File: config.mk
export PLATFORM = asap7
export DESIGN_NAME = nx_node_loader_flat
export DESIGN_NICKNAME = d
export VERILOG_FILES = /design/src/rtl/nx_node_loader_if.sv /design/src/rtl/nx_node_loader.sv /design/src/flat_wrapper.sv
export SDC_FILE = /design/constraint.sdc
export NUM_CORES = 1
export LEC_CHECK = 0
export ABC_CLOCK_PERIOD_IN_PS = 140
export BUFFER_PORTS_ARGS = -buffer_cell BUFx2_ASAP7_75t_R
export CORE_MARGIN = 1
export CORE_UTILIZATION = 25
export CORNER = BC
export DETAILED_ROUTE_END_ITERATION = 16
export GPL_ROUTABILITY_DRIVEN = 0
export PLACE_DENSITY_LB_ADDON = 0.15
export SETUP_SLACK_MARGIN = 5.0
export SLEW_MARGIN = 20
export SYNTH_ARGS = -nofsm -noshare
export SYNTH_HDL_FRONTEND = slang
export SYNTH_SLANG_ARGS = --single-unit
File: constraint.sdc
# times in ps, capacitances in fF
create_clock -name clk -period 140 [get_ports clk]
set_input_delay 7 -clock clk [delete_from_list [all_inputs] [get_ports clk]]
set_output_delay 7 -clock clk [all_outputs]
set_load 1 [all_outputs]
File: src/rtl/nx_node_loader_if.sv
// Message-in / load-out bundle between the node router, nx_node_loader and the node core.
interface nx_node_loader_if #(
  parameter int unsigned OP_W  = 4,
  parameter int unsigned REG_W = 16,
  parameter int unsigned IO_W  = 4,
  parameter int unsigned SLOTS = 32
);
  localparam int unsigned INST_W = OP_W + 3 * $clog2(REG_W) + 1 + $clog2(IO_W);
  localparam int unsigned MSG_W  = INST_W + 2;
  localparam int unsigned SLOT_W = $clog2(SLOTS);
  localparam int unsigned IDX_W  = $clog2(IO_W);

  logic [MSG_W-1:0]  msg_data;
  logic              msg_valid;
  logic              msg_ready;
  logic [INST_W-1:0] load_instr;
  logic [SLOT_W-1:0] load_slot;
  logic              load_last;
  logic              load_valid;
  logic              in_value;
  logic [IDX_W-1:0]  in_index;
  logic              in_valid;

  modport slave (
    input  msg_data, msg_valid,
    output msg_ready, load_instr, load_slot, load_last, load_valid,
           in_value, in_index, in_valid
  );

  modport master (
    output msg_data, msg_valid,
    input  msg_ready, load_instr, load_slot, load_last, load_valid,
           in_value, in_index, in_valid
  );
endinterface

File: src/rtl/nx_node_loader.sv
// Decodes router messages into node-core instruction and input loads.
// Optional NX_LOADER_ERR_EN builds the sticky drop flag and saturating drop counter.
module nx_node_loader #(
  parameter int unsigned OP_W  = 4,
  parameter int unsigned REG_W = 16,
  parameter int unsigned IO_W  = 4,
  parameter int unsigned SLOTS = 32
) (
  input  logic             clk,
  input  logic             rst,
  nx_node_loader_if.slave  bus,
  output logic             loaded,
  output logic             err,
  output logic [7:0]       err_count
);
  localparam int unsigned INST_W = OP_W + 3 * $clog2(REG_W) + 1 + $clog2(IO_W);
  localparam int unsigned MSG_W  = INST_W + 2;
  localparam int unsigned SLOT_W = $clog2(SLOTS);
  localparam int unsigned IDX_W  = $clog2(IO_W);

  typedef enum logic [1:0] {
    MSG_INSTR      = 2'b00,
    MSG_INSTR_LAST = 2'b01,
    MSG_INPUT      = 2'b10,
    MSG_NOP        = 2'b11
  } msg_type_e;

  typedef enum logic {
    LOADING = 1'b0,
    LOADED  = 1'b1
  } state_e;

  state_e            state_q, state_d;
  logic [SLOT_W-1:0] slot_cnt_q, slot_cnt_d;
  logic              ready_q, ready_d;
  logic [INST_W-1:0] load_instr_q, load_instr_d;
  logic [SLOT_W-1:0] load_slot_q, load_slot_d;
  logic              load_last_q, load_last_d;
  logic              load_valid_q, load_valid_d;
  logic              in_value_q, in_value_d;
  logic [IDX_W-1:0]  in_index_q, in_index_d;
  logic              in_valid_q, in_valid_d;
  logic              loaded_q, loaded_d;

  logic              accept_c;
  msg_type_e         msg_type_c;
  logic [INST_W-1:0] payload_c;

  // ready stays low through the deassert edge, so a message presented there is ignored
  assign accept_c   = bus.msg_valid & ready_q;
  assign msg_type_c = msg_type_e'(bus.msg_data[MSG_W-1 -: 2]);
  assign payload_c  = bus.msg_data[INST_W-1:0];

  always_ff @(posedge clk or posedge rst) begin
    if (rst) begin
      state_q      <= LOADING;
      slot_cnt_q   <= '0;
      ready_q      <= 1'b0;
      load_instr_q <= '0;
      load_slot_q  <= '0;
      load_last_q  <= 1'b0;
      load_valid_q <= 1'b0;
      in_value_q   <= 1'b0;
      in_index_q   <= '0;
      in_valid_q   <= 1'b0;
      loaded_q     <= 1'b0;
    end else begin
      state_q      <= state_d;
      slot_cnt_q   <= slot_cnt_d;
      ready_q      <= ready_d;
      load_instr_q <= load_instr_d;
      load_slot_q  <= load_slot_d;
      load_last_q  <= load_last_d;
      load_valid_q <= load_valid_d;
      in_value_q   <= in_value_d;
      in_index_q   <= in_index_d;
      in_valid_q   <= in_valid_d;
      loaded_q     <= loaded_d;
    end
  end

  always_comb begin
    state_d      = state_q;
    slot_cnt_d   = slot_cnt_q;
    ready_d      = 1'b1;
    load_instr_d = load_instr_q;
    load_slot_d  = load_slot_q;
    load_last_d  = load_last_q;
    load_valid_d = 1'b0;
    in_value_d   = in_value_q;
    in_index_d   = in_index_q;
    in_valid_d   = 1'b0;

    if (accept_c) begin
      case (msg_type_c)
        MSG_INSTR, MSG_INSTR_LAST: begin
          // late instructions are discarded; the counter never wraps past the last slot
          if (state_q == LOADING) begin
            load_valid_d = 1'b1;
            load_instr_d = payload_c;
            load_slot_d  = slot_cnt_q;
            load_last_d  = (msg_type_c == MSG_INSTR_LAST) ||
                           (slot_cnt_q == SLOT_W'(SLOTS - 1));
            if (load_last_d) state_d = LOADED;
            else             slot_cnt_d = slot_cnt_q + SLOT_W'(1);
          end
        end
        MSG_INPUT: begin
          in_valid_d = 1'b1;
          in_index_d = payload_c[IDX_W:1];
          in_value_d = payload_c[0];
        end
        default: ;
      endcase
    end

    loaded_d = (state_d == LOADED);
  end

  assign bus.msg_ready  = ready_q;
  assign bus.load_instr = load_instr_q;
  assign bus.load_slot  = load_slot_q;
  assign bus.load_last  = load_last_q;
  assign bus.load_valid = load_valid_q;
  assign bus.in_value   = in_value_q;
  assign bus.in_index   = in_index_q;
  assign bus.in_valid   = in_valid_q;
  assign loaded         = loaded_q;

`ifdef NX_LOADER_ERR_EN
  logic       err_q, err_d;
  logic [7:0] err_count_q, err_count_d;
  logic       drop_c;

  // instruction types have a zero header MSB
  assign drop_c = accept_c && (state_q == LOADED) && !bus.msg_data[MSG_W-1];

  always_ff @(posedge clk or posedge rst) begin
    if (rst) begin
      err_q       <= 1'b0;
      err_count_q <= 8'd0;
    end else begin
      err_q       <= err_d;
      err_count_q <= err_count_d;
    end
  end

  always_comb begin
    err_d       = err_q | drop_c;
    err_count_d = err_count_q;
    if (drop_c && (err_count_q != 8'hFF)) err_count_d = err_count_q + 8'd1;
  end

  assign err       = err_q;
  assign err_count = err_count_q;
`else
  assign err       = 1'b0;
  assign err_count = 8'd0;
`endif
endmodule

File: src/flat_wrapper.sv
// flat-port wrapper written by rule: the top's interface ports become plain ports
module nx_node_loader_flat 
#(
  parameter int unsigned OP_W  = 4,
  parameter int unsigned REG_W = 16,
  parameter int unsigned IO_W  = 4,
  parameter int unsigned SLOTS = 32
)
  (clk, rst, loaded, err, err_count, bus_msg_data, bus_msg_valid, bus_msg_ready, bus_load_instr, bus_load_slot, bus_load_last, bus_load_valid, bus_in_value, bus_in_index, bus_in_valid);
  nx_node_loader_if #(.OP_W(OP_W), .REG_W(REG_W), .IO_W(IO_W), .SLOTS(SLOTS)) bus_i ();
  input  logic clk;
  input  logic rst;
  output logic loaded;
  output logic err;
  output logic [7:0] err_count;
  input wire logic [$bits(bus_i.msg_data)-1:0] bus_msg_data;
  input wire logic [$bits(bus_i.msg_valid)-1:0] bus_msg_valid;
  output wire logic [$bits(bus_i.msg_ready)-1:0] bus_msg_ready;
  output wire logic [$bits(bus_i.load_instr)-1:0] bus_load_instr;
  output wire logic [$bits(bus_i.load_slot)-1:0] bus_load_slot;
  output wire logic [$bits(bus_i.load_last)-1:0] bus_load_last;
  output wire logic [$bits(bus_i.load_valid)-1:0] bus_load_valid;
  output wire logic [$bits(bus_i.in_value)-1:0] bus_in_value;
  output wire logic [$bits(bus_i.in_index)-1:0] bus_in_index;
  output wire logic [$bits(bus_i.in_valid)-1:0] bus_in_valid;
  assign bus_i.msg_data = bus_msg_data;
  assign bus_i.msg_valid = bus_msg_valid;
  assign bus_msg_ready = bus_i.msg_ready;
  assign bus_load_instr = bus_i.load_instr;
  assign bus_load_slot = bus_i.load_slot;
  assign bus_load_last = bus_i.load_last;
  assign bus_load_valid = bus_i.load_valid;
  assign bus_in_value = bus_i.in_value;
  assign bus_in_index = bus_i.in_index;
  assign bus_in_valid = bus_i.in_valid;
  nx_node_loader #(.OP_W(OP_W), .REG_W(REG_W), .IO_W(IO_W), .SLOTS(SLOTS)) u_core (.clk(clk), .rst(rst), .bus(bus_i), .loaded(loaded), .err(err), .err_count(err_count));
endmodule
==> results of run 1 <==
## where the power goes
part           internal [W]  total [W]  switching (W)
registers          0.000631   0.000694      0.0000631
clock network      0.000153   0.000284       0.000130
logic              0.000378   0.000649       0.000271
## final cells by class
| type | count | area, sq um |
|---|---|---|
| Inverter | 38 | 1.78 |
| Clock buffer | 8 | 0.904 |
| Sequential cell | 37 | 14.0 |
| Timing Repair inverter | 1 | 0.117 |
| Timing Repair Buffer | 98 | 7.95 |
| Multi-Input combinational cell | 74 | 7.30 |
| Tap cell | 72 | 2.10 |
| Fill cell | 510 | 59.3 |
| Tie cell | 47 | 2.06 |
## path summary, 6_finish.rpt
path                       slack (ps)                              from                                    end  cells past startpoint
setup reg to reg                  -16        u_core.state_q$_DFFE_PP0P_   u_core.bus.load_instr[1]$_DFFE_PP0P_                      6
max in group asynchronous         111                               rst    u_core.bus.load_slot[2]$_DFFE_PP0P_                      5
hold reg to reg                    48  u_core.slot_cnt_q[3]$_DFFE_PP0P_       u_core.slot_cnt_q[3]$_DFFE_PP0P_                      2
hold / removal                      2                  bus_msg_data[13]  u_core.bus.load_instr[13]$_DFFE_PP0P_                      4
min in group asynchronous           7                               rst  u_core.bus.load_instr[11]$_DFFE_PP0P_                      5
setup / recovery                  -16        u_core.state_q$_DFFE_PP0P_   u_core.bus.load_instr[1]$_DFFE_PP0P_                      6
## kinds of logic after synthesis
group	synth area share, %
buffers and inverters	12.0
and+or+nand+nor	14.5
DFF	57.8
AOI/OAI and AO/OA	14.7
other	0.360
xor gates and xnor gates	0.721
## flip-flops by register name (all words and copies together), names as in the netlist
name and count:
u_core.bus.load_instr 19, u_core.bus.load_slot 5, u_core.slot_cnt_q 5, u_core.bus.in_index 2, u_core.bus.in_valid 1, u_core.bus.in_value 1, u_core.bus.load_last 1, u_core.bus.load_valid 1
u_core.bus.msg_ready 1, u_core.state_q 1
## what timing repair did
action	in CTS	in global routing
endpoints found under the hold margin	61	0
setup buffers	3	1
resized for setup	13	10
hold buffers	24	0
setup endpoints to repair	34	37
cloned	2	0
pin swaps	5	2
## per-layer routing
metal  vias up  GRT usage [%]
M6           0              0
M1         711              -
M5           0           2.08
M4          40           1.86
M2         950           9.85
M3          87           9.23
M7           -              0
## metrics by stage
step	hold slack [ps]	utilization (%)	std cells	power, W
2_1_floorplan	19.0	-	211	0.00110
3_3_place_gp	30.2	34.0	338	0.00134
3_5_place_dp	30.5	34.0	338	0.00134
4_1_cts	0.713	37.6	375	0.00165
5_1_grt	0.0661	37.9	375	0.00170
6_report	2.09	37.9	375	0.00163
## critical path, stage by stage (launching register included)
cell	delay (ps)
DFFASRHQNx1_ASAP7_75t_R	48
INVx3_ASAP7_75t_R	7
OR4x2_ASAP7_75t_R	36
BUFx6f_ASAP7_75t_R	17
BUFx12f_ASAP7_75t_R	13
OR2x2_ASAP7_75t_R	16
OA21x2_ASAP7_75t_R	12
## cells in the mapped netlist (2+ instances only)
cell type,n
BUFx2_ASAP7_75t_R,11
OA21x2_ASAP7_75t_R,26
NAND2x1_ASAP7_75t_R,2
OR4x1_ASAP7_75t_R,3
DFFASRHQNx1_ASAP7_75t_R,37
OR2x2_ASAP7_75t_R,25
AOI21x1_ASAP7_75t_R,4
BUFx3_ASAP7_75t_R,3
AND2x2_ASAP7_75t_R,5
OAI21x1_ASAP7_75t_R,3
INVx1_ASAP7_75t_R,36
==> load_flow_metrics.sql, run 1 <==
INSERT INTO impl_metrics (metric_group, metric, value, unit) VALUES
('sta', 'finalClockSkew', '3.73', 'ps'),
('finish', 'post_layout_nets', '326', ''),
('route', 'vias_per_cell', '4.77', ''),
('die', 'fp.dieW', '11.9', 'microns'),
('logic_synthesis', 'yosys.area.top_type_share', '57.8', '%'),
('logic_synthesis', 'ys.warnings.count', '1', ''),
('grt', 'grt_pass1_wl', '824', 'microns'),
('worst_setup_path', 'cp_max_fo', '8', ''),
('clocking', 'worst_skew_pair.late_latency', '38', 'ps'),
('finish', 'mostFrequentLayoutCell', 'BUFx2_ASAP7_75t_R', ''),
('min_path', 'type_of_the_most_critical_hold_path', 'in -> reg', ''),
('job', 'timing.max_cap.violations', '0', ''),
('die', 'die_y', '11.9', 'microns'),
('clocking', 'total_clock_sinks', '37', ''),
('run_status', 'outcome', 'complete, but fails checks', ''),
('logic_synthesis', 'syn-cell-area', '24.3', 'sq um'),
('logic_synthesis', 'postSynth.asyncResetShare', '100', '%'),
('logic_synthesis', 'synth_ff_type', 'DFFASRHQNx1_ASAP7_75t_R', ''),
('finish', 'area_growth_syn_to_layout', '49.2', '%'),
('sta', 'timing_max_transition_violations_final', '0', ''),
('die', 'design.portCount', '65', ''),
('sta', 'finalWorstPathRequiredPeriod', '156', 'ps'),
('logic_synthesis', 'post_synthesis_mean_instance_area', '0.146', 'sq um'),
('sta', 'worst_slew_margin_rel', '83.7', '%'),
('finish', 'layout-drive-gt1-share', '55.4', '%'),
('route', 'ant_nets', '0', ''),
('worst_setup_path', 'cp.required', '175', 'ps'),
('route', 'routed-via-count', '1788', ''),
('logic_synthesis', 'synthesis.instances', '166', ''),
('logic_synthesis', 'yosys_register_bits', '37', ''),
('grt', 'grt_max_degree', '23', ''),
('sta', 'hold_viol_final', '0', ''),
('route', 'route.detailed.wl_per_inst', '1.34', 'microns'),
('worst_setup_path', 'worst_setup_path_end_kind', 'flop', ''),
('clocking', 'cts_tree', 'built', ''),
('route', 'wl_m2', '197', 'microns'),
('clocking', 'path_clk_slew', '26', 'ps'),
('route', 'm3WireLength', '231', 'microns'),
('route', 'topRoutingLayerUsed', 'M5', ''),
('place', 'buffer_ports.inserted', '55', ''),
('clocking', 'cts-root-buf', 'BUFx2_ASAP7_75t_R', ''),
('worst_setup_path', 'startpoint_type', 'flop', ''),
('logic_synthesis', 'netlist-cell-type-count', '22', ''),
('sta', 'worst-slew-pin-transition', '52.0', 'ps'),
('route', 'dr.pass1.iters', '3', ''),
('logic_synthesis', 'yosysSeqAreaShare', '57.8', '%'),
('finish', 'layout_common_cells', 'BUFx2_ASAP7_75t_R, TIEHIx1_ASAP7_75t_R, DFFASRHQNx1_ASAP7_75t_R', ''),
('grt', 'overflow', '0', ''),
('sta', 'timing.fmax', '6410', 'MHz'),
('power', 'ir_drop', '9.02', 'mV'),
('route', 'm4_wirelength', '37', 'microns'),
('finish', 'post-route-cell-area', '36.2', 'sq um'),
('place', 'placed_area', '32.5', 'sq um'),
('sta', 'fin_setup_tns', '-365', 'ps'),
('logic_synthesis', 'top_cells_by_area_in_the_synthesized_netlist', 'DFFASRHQNx1_ASAP7_75t_R, OA21x2_ASAP7_75t_R, OR2x2_ASAP7_75t_R', ''),
('sta', 'final_critical_path_setup_slack', '-16.0', 'ps'),
('finish', 'antenna_cells', '0', ''),
('worst_setup_path', 'path_class', 'reg -> reg', ''),
('place', 'preCtsSetupSlack', '-10.8', 'ps'),
('sta', 'final.period_utilization', '111', '%'),
('clocking', 'cts-buffers-inserted', '5', ''),
('power', 'powerDensity', '44900', 'nW/um^2'),
('die', 'initial_utilization', '25.4', '%'),
('die', 'row_count', '36', ''),
('grt', 'first_global_vias', '1864', ''),
('logic_synthesis', 'yosys.area.top_type', 'DFFASRHQNx1_ASAP7_75t_R', ''),
('route', 'drcViolationCount', '0', ''),
('worst_setup_path', 'cp_data_arrival_time', '191', 'ps'),
('power', 'total_leakage_power', '20.1', 'nW'),
('die', 'fp.dieArea', '141', 'sq um'),
('route', 'route.final.wire_length', '501', 'microns'),
('sta', 'grt_setup_unrepaired', 'yes', ''),
('grt', 'gr_util_all_layers', '4.67', '%'),
('run_status', 'failed_checks', 'setup timing', ''),
('clocking', 'clock_tree.buffer_depth', '2', ''),
('sta', 'timing.final.setup_violations', '33', ''),
('place', 'dp_hpwl', '365', 'microns'),
('die', 'core_area', '95.5', 'sq um'),
('route', 'drt_first_iter_violations', '31', ''),
('clocking', 'htreeDepth', '2', '');
Power figures use the tool's default switching activity.
==> inputs of run 2 (changes only) <==
--- a/config.mk
+++ b/config.mk
@@ -6,7 +6,9 @@
 export NUM_CORES = 1
 export LEC_CHECK = 0
 export ABC_CLOCK_PERIOD_IN_PS = 140
-export BUFFER_PORTS_ARGS = -buffer_cell BUFx2_ASAP7_75t_R
+export BUFFER_PORTS_ARGS = -buffer_cell BUFx3_ASAP7_75t_R
+export CELL_PAD_IN_SITES_DETAIL_PLACEMENT = 2
+export CELL_PAD_IN_SITES_GLOBAL_PLACEMENT = 2
 export CORE_MARGIN = 1
 export CORE_UTILIZATION = 25
 export CORNER = BC
==> load_flow_metrics.sql, run 2 (same netlist as run 1, synthesis figures left out) <==
INSERT INTO impl_metrics (metric_group, metric, value, unit) VALUES
('power', 'powerDensity', '45800', 'nW/um^2'),
('route', 'route.final.wire_length', '552', 'microns'),
('route', 'drcViolationCount', '0', ''),
('finish', 'area_of_the_multi_input_gates', '7.48', 'sq um'),
('run_status', 'failed_checks', 'setup timing', ''),
('min_path', 'min-delay-start', 'bus_msg_data[10]', ''),
('die', 'design.portCount', '65', ''),
('worst_setup_path', 'cp.required', '165', 'ps'),
('grt', 'grt_pass1_wl', '874', 'microns'),
('route', 'routed-via-count', '1808', ''),
('power', 'design_power_total', '0.00172', 'W'),
('sta', 'final_critical_path_setup_slack', '-14.2', 'ps'),
('grt', 'overflow', '0', ''),
('sta', 'grt_setup_unrepaired', 'yes', ''),
('clocking', 'cts-buffers-inserted', '5', ''),
('finish', 'layout-drive-gt1-share', '56.9', '%'),
('sta', 'timing.fmax', '6490', 'MHz'),
('worst_setup_path', 'cp_data_arrival_time', '179', 'ps'),
('run_status', 'outcome', 'complete, but fails checks', ''),
('finish', 'area_growth_syn_to_layout', '54.7', '%'),
('place', 'dp_hpwl', '396', 'microns'),
('clocking', 'path_clk_slew', '26', 'ps'),
('worst_setup_path', 'worstReg2RegStart', 'u_core.state_q$_DFFE_PP0P_', ''),
('worst_setup_path', 'r2r_cells', '5', ''),
('worst_setup_path', 'path_class', 'reg -> reg', ''),
('place', 'placed_area', '33.3', 'sq um'),
('die', 'row_count', '36', ''),
('route', 'ant_nets', '0', ''),
('clocking', 'cts_tree', 'built', ''),
('place', 'preCtsSetupSlack', '-13.8', 'ps'),
('clocking', 'clock_tree.buffer_depth', '2', ''),
('clocking', 'cts-root-buf', 'BUFx2_ASAP7_75t_R', ''),
('grt', 'gr_util_all_layers', '4.99', '%'),
('worst_setup_path', 'critical_path.reg2reg.endpoint', 'u_core.bus.load_slot[0]$_DFFE_PP0P_', ''),
('min_path', 'type_of_the_most_critical_hold_path', 'in -> reg', ''),
('grt', 'grt_max_degree', '24', ''),
('finish', 'post_layout_nets', '336', ''),
('grt', 'first_global_vias', '1842', ''),
('die', 'core_area', '95.5', 'sq um'),
('sta', 'finalClockSkew', '2.93', 'ps'),
('finish', 'mostFrequentLayoutCell', 'BUFx3_ASAP7_75t_R', ''),
('clocking', 'total_clock_sinks', '37', ''),
('place', 'buffer_ports.inserted', '55', ''),
('finish', 'sequential_cell_area', '14.0', 'sq um'),
('route', 'dr.pass1.iters', '2', ''),
('route', 'vias_per_cell', '4.70', ''),
('worst_setup_path', 'reg2reg_slack', '-14', 'ps'),
('finish', 'largest_reg_flops', '19', ''),
('finish', 'layout_common_cells', 'BUFx3_ASAP7_75t_R, BUFx2_ASAP7_75t_R, TIEHIx1_ASAP7_75t_R', ''),
('worst_setup_path', 'startpoint_type', 'flop', ''),
('die', 'die_y', '11.9', 'microns'),
('worst_setup_path', 'cp_max_fo', '6', ''),
('min_path', 'hold_path_end', 'u_core.bus.load_instr[10]$_DFFE_PP0P_', ''),
('sta', 'worst_slew_margin_rel', '82.6', '%'),
('power', 'total_leakage_power', '21.2', 'nW'),
('sta', 'timing.final.setup_violations', '32', ''),
('sta', 'fin_setup_tns', '-364', 'ps'),
('min_path', 'number_of_cells_traversed_by_the_worst_hold_path', '4', ''),
('die', 'initial_utilization', '25.4', '%'),
('sta', 'worst_hold_margin', '2.48', 'ps'),
('finish', 'post-route-cell-area', '37.6', 'sq um'),
('sta', 'final.period_utilization', '110', '%'),
('sta', 'timing_max_transition_violations_final', '0', ''),
('clocking', 'htreeDepth', '2', ''),
('sta', 'finalWorstPathRequiredPeriod', '154', 'ps'),
('finish', 'final.fill_count', '612', ''),
('die', 'fp.dieW', '11.9', 'microns'),
('die', 'fp.dieArea', '141', 'sq um'),
('route', 'drt_first_iter_violations', '25', ''),
('clocking', 'worst_skew_pair.late_latency', '38', 'ps'),
('power', 'ir_drop', '8.86', 'mV'),
('sta', 'hold_viol_final', '0', ''),
('sta', 'worst-slew-pin-transition', '55.7', 'ps'),
('job', 'timing.max_cap.violations', '0', ''),
('finish', 'antenna_cells', '0', ''),
('worst_setup_path', 'worst_setup_path_end_kind', 'flop', ''),
('route', 'route.detailed.wl_per_inst', '1.43', 'microns');
-- run 2: final cells by class --
type                            instances  area share, %
Clock buffer                            8           2.52
Timing Repair Buffer                  109           24.4
Tap cell                               72           5.59
Sequential cell                        37           37.3
Tie cell                               47           5.47
Inverter                               38           4.74
Multi-Input combinational cell         74           19.9
-- run 2: worst max-delay path by stage --
stage / start / to / slack (ps) / cells past startpoint
floorplan: u_core.state_q$_DFFE_PP0P_ / u_core.bus.load_slot[2]$_DFFE_PP0P_ / -13 / 5
global placement: u_core.state_q$_DFFE_PP0P_ / u_core.bus.load_instr[1]$_DFFE_PP0P_ / -12 / 4
detailed placement: u_core.state_q$_DFFE_PP0P_ / u_core.bus.load_slot[0]$_DFFE_PP0P_ / -14 / 5
CTS: u_core.state_q$_DFFE_PP0P_ / u_core.bus.load_instr[18]$_DFFE_PP0P_ / -13 / 5
global route: u_core.state_q$_DFFE_PP0P_ / u_core.bus.load_instr[18]$_DFFE_PP0P_ / -18 / 4
finish: u_core.state_q$_DFFE_PP0P_ / u_core.bus.load_slot[0]$_DFFE_PP0P_ / -14 / 5
-- run 2: layer usage --
layer | wire length [microns] | track usage (%) | vias up
M1 | - | - | 731
M2 | 211 | 10.4 | 958
M3 | 254 | 9.72 | 76
M4 | 48 | 2.44 | 43
M5 | 37 | 2.02 | 0
M6 | 0 | 0 | 0
M7 | 0 | 0 | -
-- run 2: critical path, stage by stage (launching register included) --
cell and delay, ps:
DFFASRHQNx1_ASAP7_75t_R 48, INVx3_ASAP7_75t_R 7, OR4x2_ASAP7_75t_R 41, BUFx6f_ASAP7_75t_R 20
AND2x4_ASAP7_75t_R 15, AOI21x1_ASAP7_75t_R 8
-- run 2: what timing repair did --
action	CTS	global route
pin swaps	5	2
hold endpoints to repair	62	6
setup buffers	1	1
gates resized for setup	11	2
gates cloned	1	0
hold buffers	30	6
setup endpoints to repair	35	36
-- run 2: stage by stage --
step	util, %	instances
2_1_floorplan	-	211
3_3_place_gp	34.8	338
3_5_place_dp	34.8	338
4_1_cts	38.6	378
5_1_grt	39.3	385
6_report	39.3	385
-- run 2: report_power, final --
group	switching [W]	internal, W
registers	0.0000642	0.000631
clock network	0.000133	0.000160
logic	0.000282	0.000449
